$ cat config.mk
export PLATFORM = asap7
export DESIGN_NAME = en_count
export DESIGN_NICKNAME = d
export VERILOG_FILES = /design/src/rtl/en_count_pkg.sv /design/src/rtl/en_count.sv
export SDC_FILE = /design/constraint.sdc
export NUM_CORES = 1
export LEC_CHECK = 0
export ABC_AREA = 1
export BUFFER_PORTS_ARGS = -buffer_cell BUFx3_ASAP7_75t_R
export CAP_MARGIN = 20
export CORE_ASPECT_RATIO = 0.75
export CORE_MARGIN = 1
export CORE_UTILIZATION = 40
export CORNER = BC
export DETAILED_ROUTE_END_ITERATION = 7
export HOLD_SLACK_MARGIN = 12.0
export PLACE_DENSITY = 0.69
export SLEW_MARGIN = 20
export SYNTH_ARGS = -nofsm -noshare
export SYNTH_HDL_FRONTEND = slang
export SYNTH_SLANG_ARGS = --single-unit
$ cat constraint.sdc
# times in ps, capacitances in fF
create_clock -name CLK1_50 -period 600 [get_ports CLK1_50]
set_clock_uncertainty 5 [all_clocks]
set_input_delay 0 -clock CLK1_50 [delete_from_list [all_inputs] [get_ports CLK1_50]]
set_output_delay 0 -clock CLK1_50 [all_outputs]
set_load 1 [all_outputs]
$ cat src/rtl/en_count_pkg.sv
// en_count_pkg: shared constants for the enable-pulse generator
// Provides the default counter/period width used by the snake-game top level.
package en_count_pkg;
  localparam int EN_COUNT_WIDTH = 24;
endpackage

$ cat src/rtl/en_count.sv
// en_count: programmable clock-enable divider, one-cycle en strobe every max cycles (max 0 acts as 1)
// Ports: CLK1_50 system clock; RESET sync active-high; max period in cycles; en registered strobe.
module en_count
  import en_count_pkg::*;
#(
  parameter int WIDTH = EN_COUNT_WIDTH
) (
  input  logic             CLK1_50,
  input  logic             RESET,
  input  logic [WIDTH-1:0] max,
  output logic             en
);
  logic [WIDTH-1:0] r_cnt;
  logic [WIDTH-1:0] w_last;
  logic             w_wrap;
  // Terminal count P-1 in WIDTH bits; >= lets a shrunk max wrap on the very next edge.
  always_comb begin
    w_last = (max == '0) ? '0 : max - 1'b1;
    w_wrap = r_cnt >= w_last;
  end
  always_ff @(posedge CLK1_50) begin
    if (RESET) begin
      r_cnt <= '0;
      en    <= 1'b0;
    end else begin
      r_cnt <= w_wrap ? '0 : r_cnt + 1'b1;
      en    <= w_wrap;
    end
  end
`ifndef SYNTHESIS
  a_no_en_after_reset: assert property (@(posedge CLK1_50) RESET |=> !en);
  // After a counting edge the count never exceeds the terminal value in force at that edge.
  a_cnt_bounded: assert property (@(posedge CLK1_50) !RESET |=> r_cnt <= $past(w_last));
  a_single_pulse: assert property (@(posedge CLK1_50) (en && w_last != '0) |=> !en);
`endif
endmodule

==> results.tsv <==
stage	metric	value	unit
timing	Fin Setup TNS	0	ps
layout	most common cell after layout, fill and taps aside	NOR2x1	
critical_path	Worst Path Max Fanout	24	
power_and_ir_drop	Pleak	0.0279	uW
layout	fill count	486	
global_routing	vias in the first global route	2355	
synth	Yosys top cell area share	0.182	
die	I/O pin cnt	27	
clock_tree	post_cts resized	0	
synth	synthesis warning total	1	
route	Antenna Nets Post-Route	0	
global_routing	GRT Total Usage	0.0531	
layout	share of cells above drive strength 1	0.337	
global_routing	total congestion overflow	0	
synth	Yosys reg bits	25	
clock_tree	Clock Path Buffers	2	
synth	post-synthesis sequential area ratio	0.182	
route	TritonRoute pass-1 iters	3	
die	site row count	31	
route	final WL	595	um
timing	fin. max-slew vios	0	
route	drc violations	0	
layout	Syn-to-layout area delta	10.4	%
layout	# diodes	0	
power_and_ir_drop	Worst VDD drop	1.07	mV
timing	final hold vios	0	
route	routed len/inst	1.41	um
clock_tree	worst-skew pair later-pin latency	40	ps
clock_tree	Reg clk slew, reported paths	19	ps
synth	syn nets	354	
layout	number of nets in the layout	386	
global_routing	M2 Track Usage GR	0.141	
die	Die Span Y	10.7	um
route	DR vias/cell	5.97	
timing	period utilisation layout	0.508	
global_routing	first-pass GRT wire length	1010	um
global_routing	GR Util M3	0.0957	
synth	cell count after synthesis	328	
timing	Final min period	305	ps
min_path	Worst Hold Class	in -> reg	
die	Starting Density	0.417	
global_routing	GRT busiest layer	M2	
power_and_ir_drop	Power Density	3040	mW/mm2
global_routing	pin count of the biggest net entering global routing	25	
clock_tree	CTS tree	done	
critical_path	required time of the critical path	630	ps
timing	RSZ-0062 raised after global routing	no	
placed_design	final RePlAce weighted congestion	0.533	
timing	fmax	3.28	GHz
outcome	status	complete, no violations	
route	DRT iter0 DRCs	33	
clock_tree	CTS Buf Count	3	
critical_path	WP data arrival	335	ps
synth	synthesized cell area	40.1	um2
critical_path	WS Path Type	in -> reg	
clock_tree	H-tree depth	1	
timing	hold_ws	16.1	ps
layout	most frequent cells in the layout	NOR2x1 (53), NAND2x1 (40), INVx1 (39)	
die	die area	145	um2
synth	top post-synthesis cells by area	DFFHQNx1 (18%), XOR2x2 (12%), NOR2x1 (12%)	
die	core area	96.3	um2
clock_tree	clk root buf	BUFx4	
timing	# setup viols final	0	
die	Die Wd	13.6	um
global_routing	GR Util M4	0.0103	
timing	worst slew pin tran	180	ps
critical_path	Startpoint Class	input pin	
placed_design	placed wire-length estimate	524	um
synth	Syn Area/Cell	0.122	um2
synth	number of distinct library cells after synthesis	29	
critical_path	crit end category	flip-flop	
route	Via Count	2515	
placed_design	IO Port Bufs	26	
synth	Yosys top cell by area	DFFHQNx1	
clock_tree	clock sinks	25	
timing	worst rel slew slack	0.438	
job	MaxCap Viol Count	0	
## per-layer routing
metal,part of all wire,wire [um]
M2,0.50,300
M6,0,0
M7,0,0
M3,0.43,253
M4,0.044,26
M5,0.024,14
## kinds of logic after synthesis
family	synth area share
AO/OA/AOI/OAI	0.179
XOR/XNOR	0.153
adder cells (fa/ha/maj)	0.00654
buffers and inverters	0.0593
flip-flops	0.182
AND/OR/NAND/NOR	0.420
## stage by stage
stage | total power (uW) | instance area, um2 | utilization | cells | setup WS, ps
after floorplan | 96.2 | 40.1 | - | 328 | 327
after global placement | 104 | 43.5 | 0.452 | 412 | 250
after detailed placement | 105 | 43.5 | 0.452 | 412 | 248
after CTS | 136 | 44.3 | 0.460 | 421 | 296
after global routing | 139 | 44.3 | 0.460 | 421 | 282
final | 135 | 44.3 | 0.460 | 421 | 295
## Yosys cell counts (all sizes together)
master   n
OR2      5
NOR3     3
AND3     1
OR3      1
OR4      4
XNOR2    6
MAJ      2
NOR2    79
AOI21   23
AND4     1
BUF      4
NAND2   45
AOI211   1
INV     39
DFFHQN  25
AO21     4
OAI21   32
XOR2    32
OA21     1
OAI22    1
AND5     1
NAND3    8
AND2    10
## state kept, by name (all words and copies together) (netlist names)
name and cells:
en 1, r_cnt 24
## report_power, final
group	switching (uW)	leakage [uW]	internal (uW)	total, uW
Sequential	0.994	0.00411	63.4	64.4
Combinational	21.7	0.0235	16.6	38.3
Clock	17.9	0.000272	14.2	32.1
## layout make-up
cell class	instances	area (um2)	area share
repair buffers	31	2.64	0.0596
inverters	39	1.71	0.0385
flip-flops and latches	25	7.29	0.165
well taps	62	1.81	0.0408
clock buffers	4	0.379	0.00856
multi-input cells	260	30.4	0.688
## critical path: stages
cell     delay [ps]
BUFx3            12
NOR2x2           13
NAND2x2          20
NOR2x2           26
AND2x4           25
NAND2x2          23
OAI21x1          26
XOR2x2           30
NAND2x1           8
NOR2x1            9
NAND2x1           8
NOR2x1            9
OAI21x1          14
NAND3x2          80
NOR2x1           20
## final timing paths
| path | start | end | slack [ps] | cells past startpoint |
|---|---|---|---|---|
| setup / recovery | max[1] | r_cnt[19] | 295 | 15 |
| hold / removal | RESET | en | 16 | 7 |
| setup reg to reg | r_cnt[0] | r_cnt[20] | 318 | 11 |
| hold reg to reg | r_cnt[12] | r_cnt[13] | 47 | 3 |
## timing repair
item / in CTS / in global routing
setup buffers: 0 / 0
hold buffers: 5 / 0
endpoints found under the setup margin: 0 / 0
endpoints found under the hold margin: 1 / 0
Note: power is estimated with default switching activity, not from simulation.
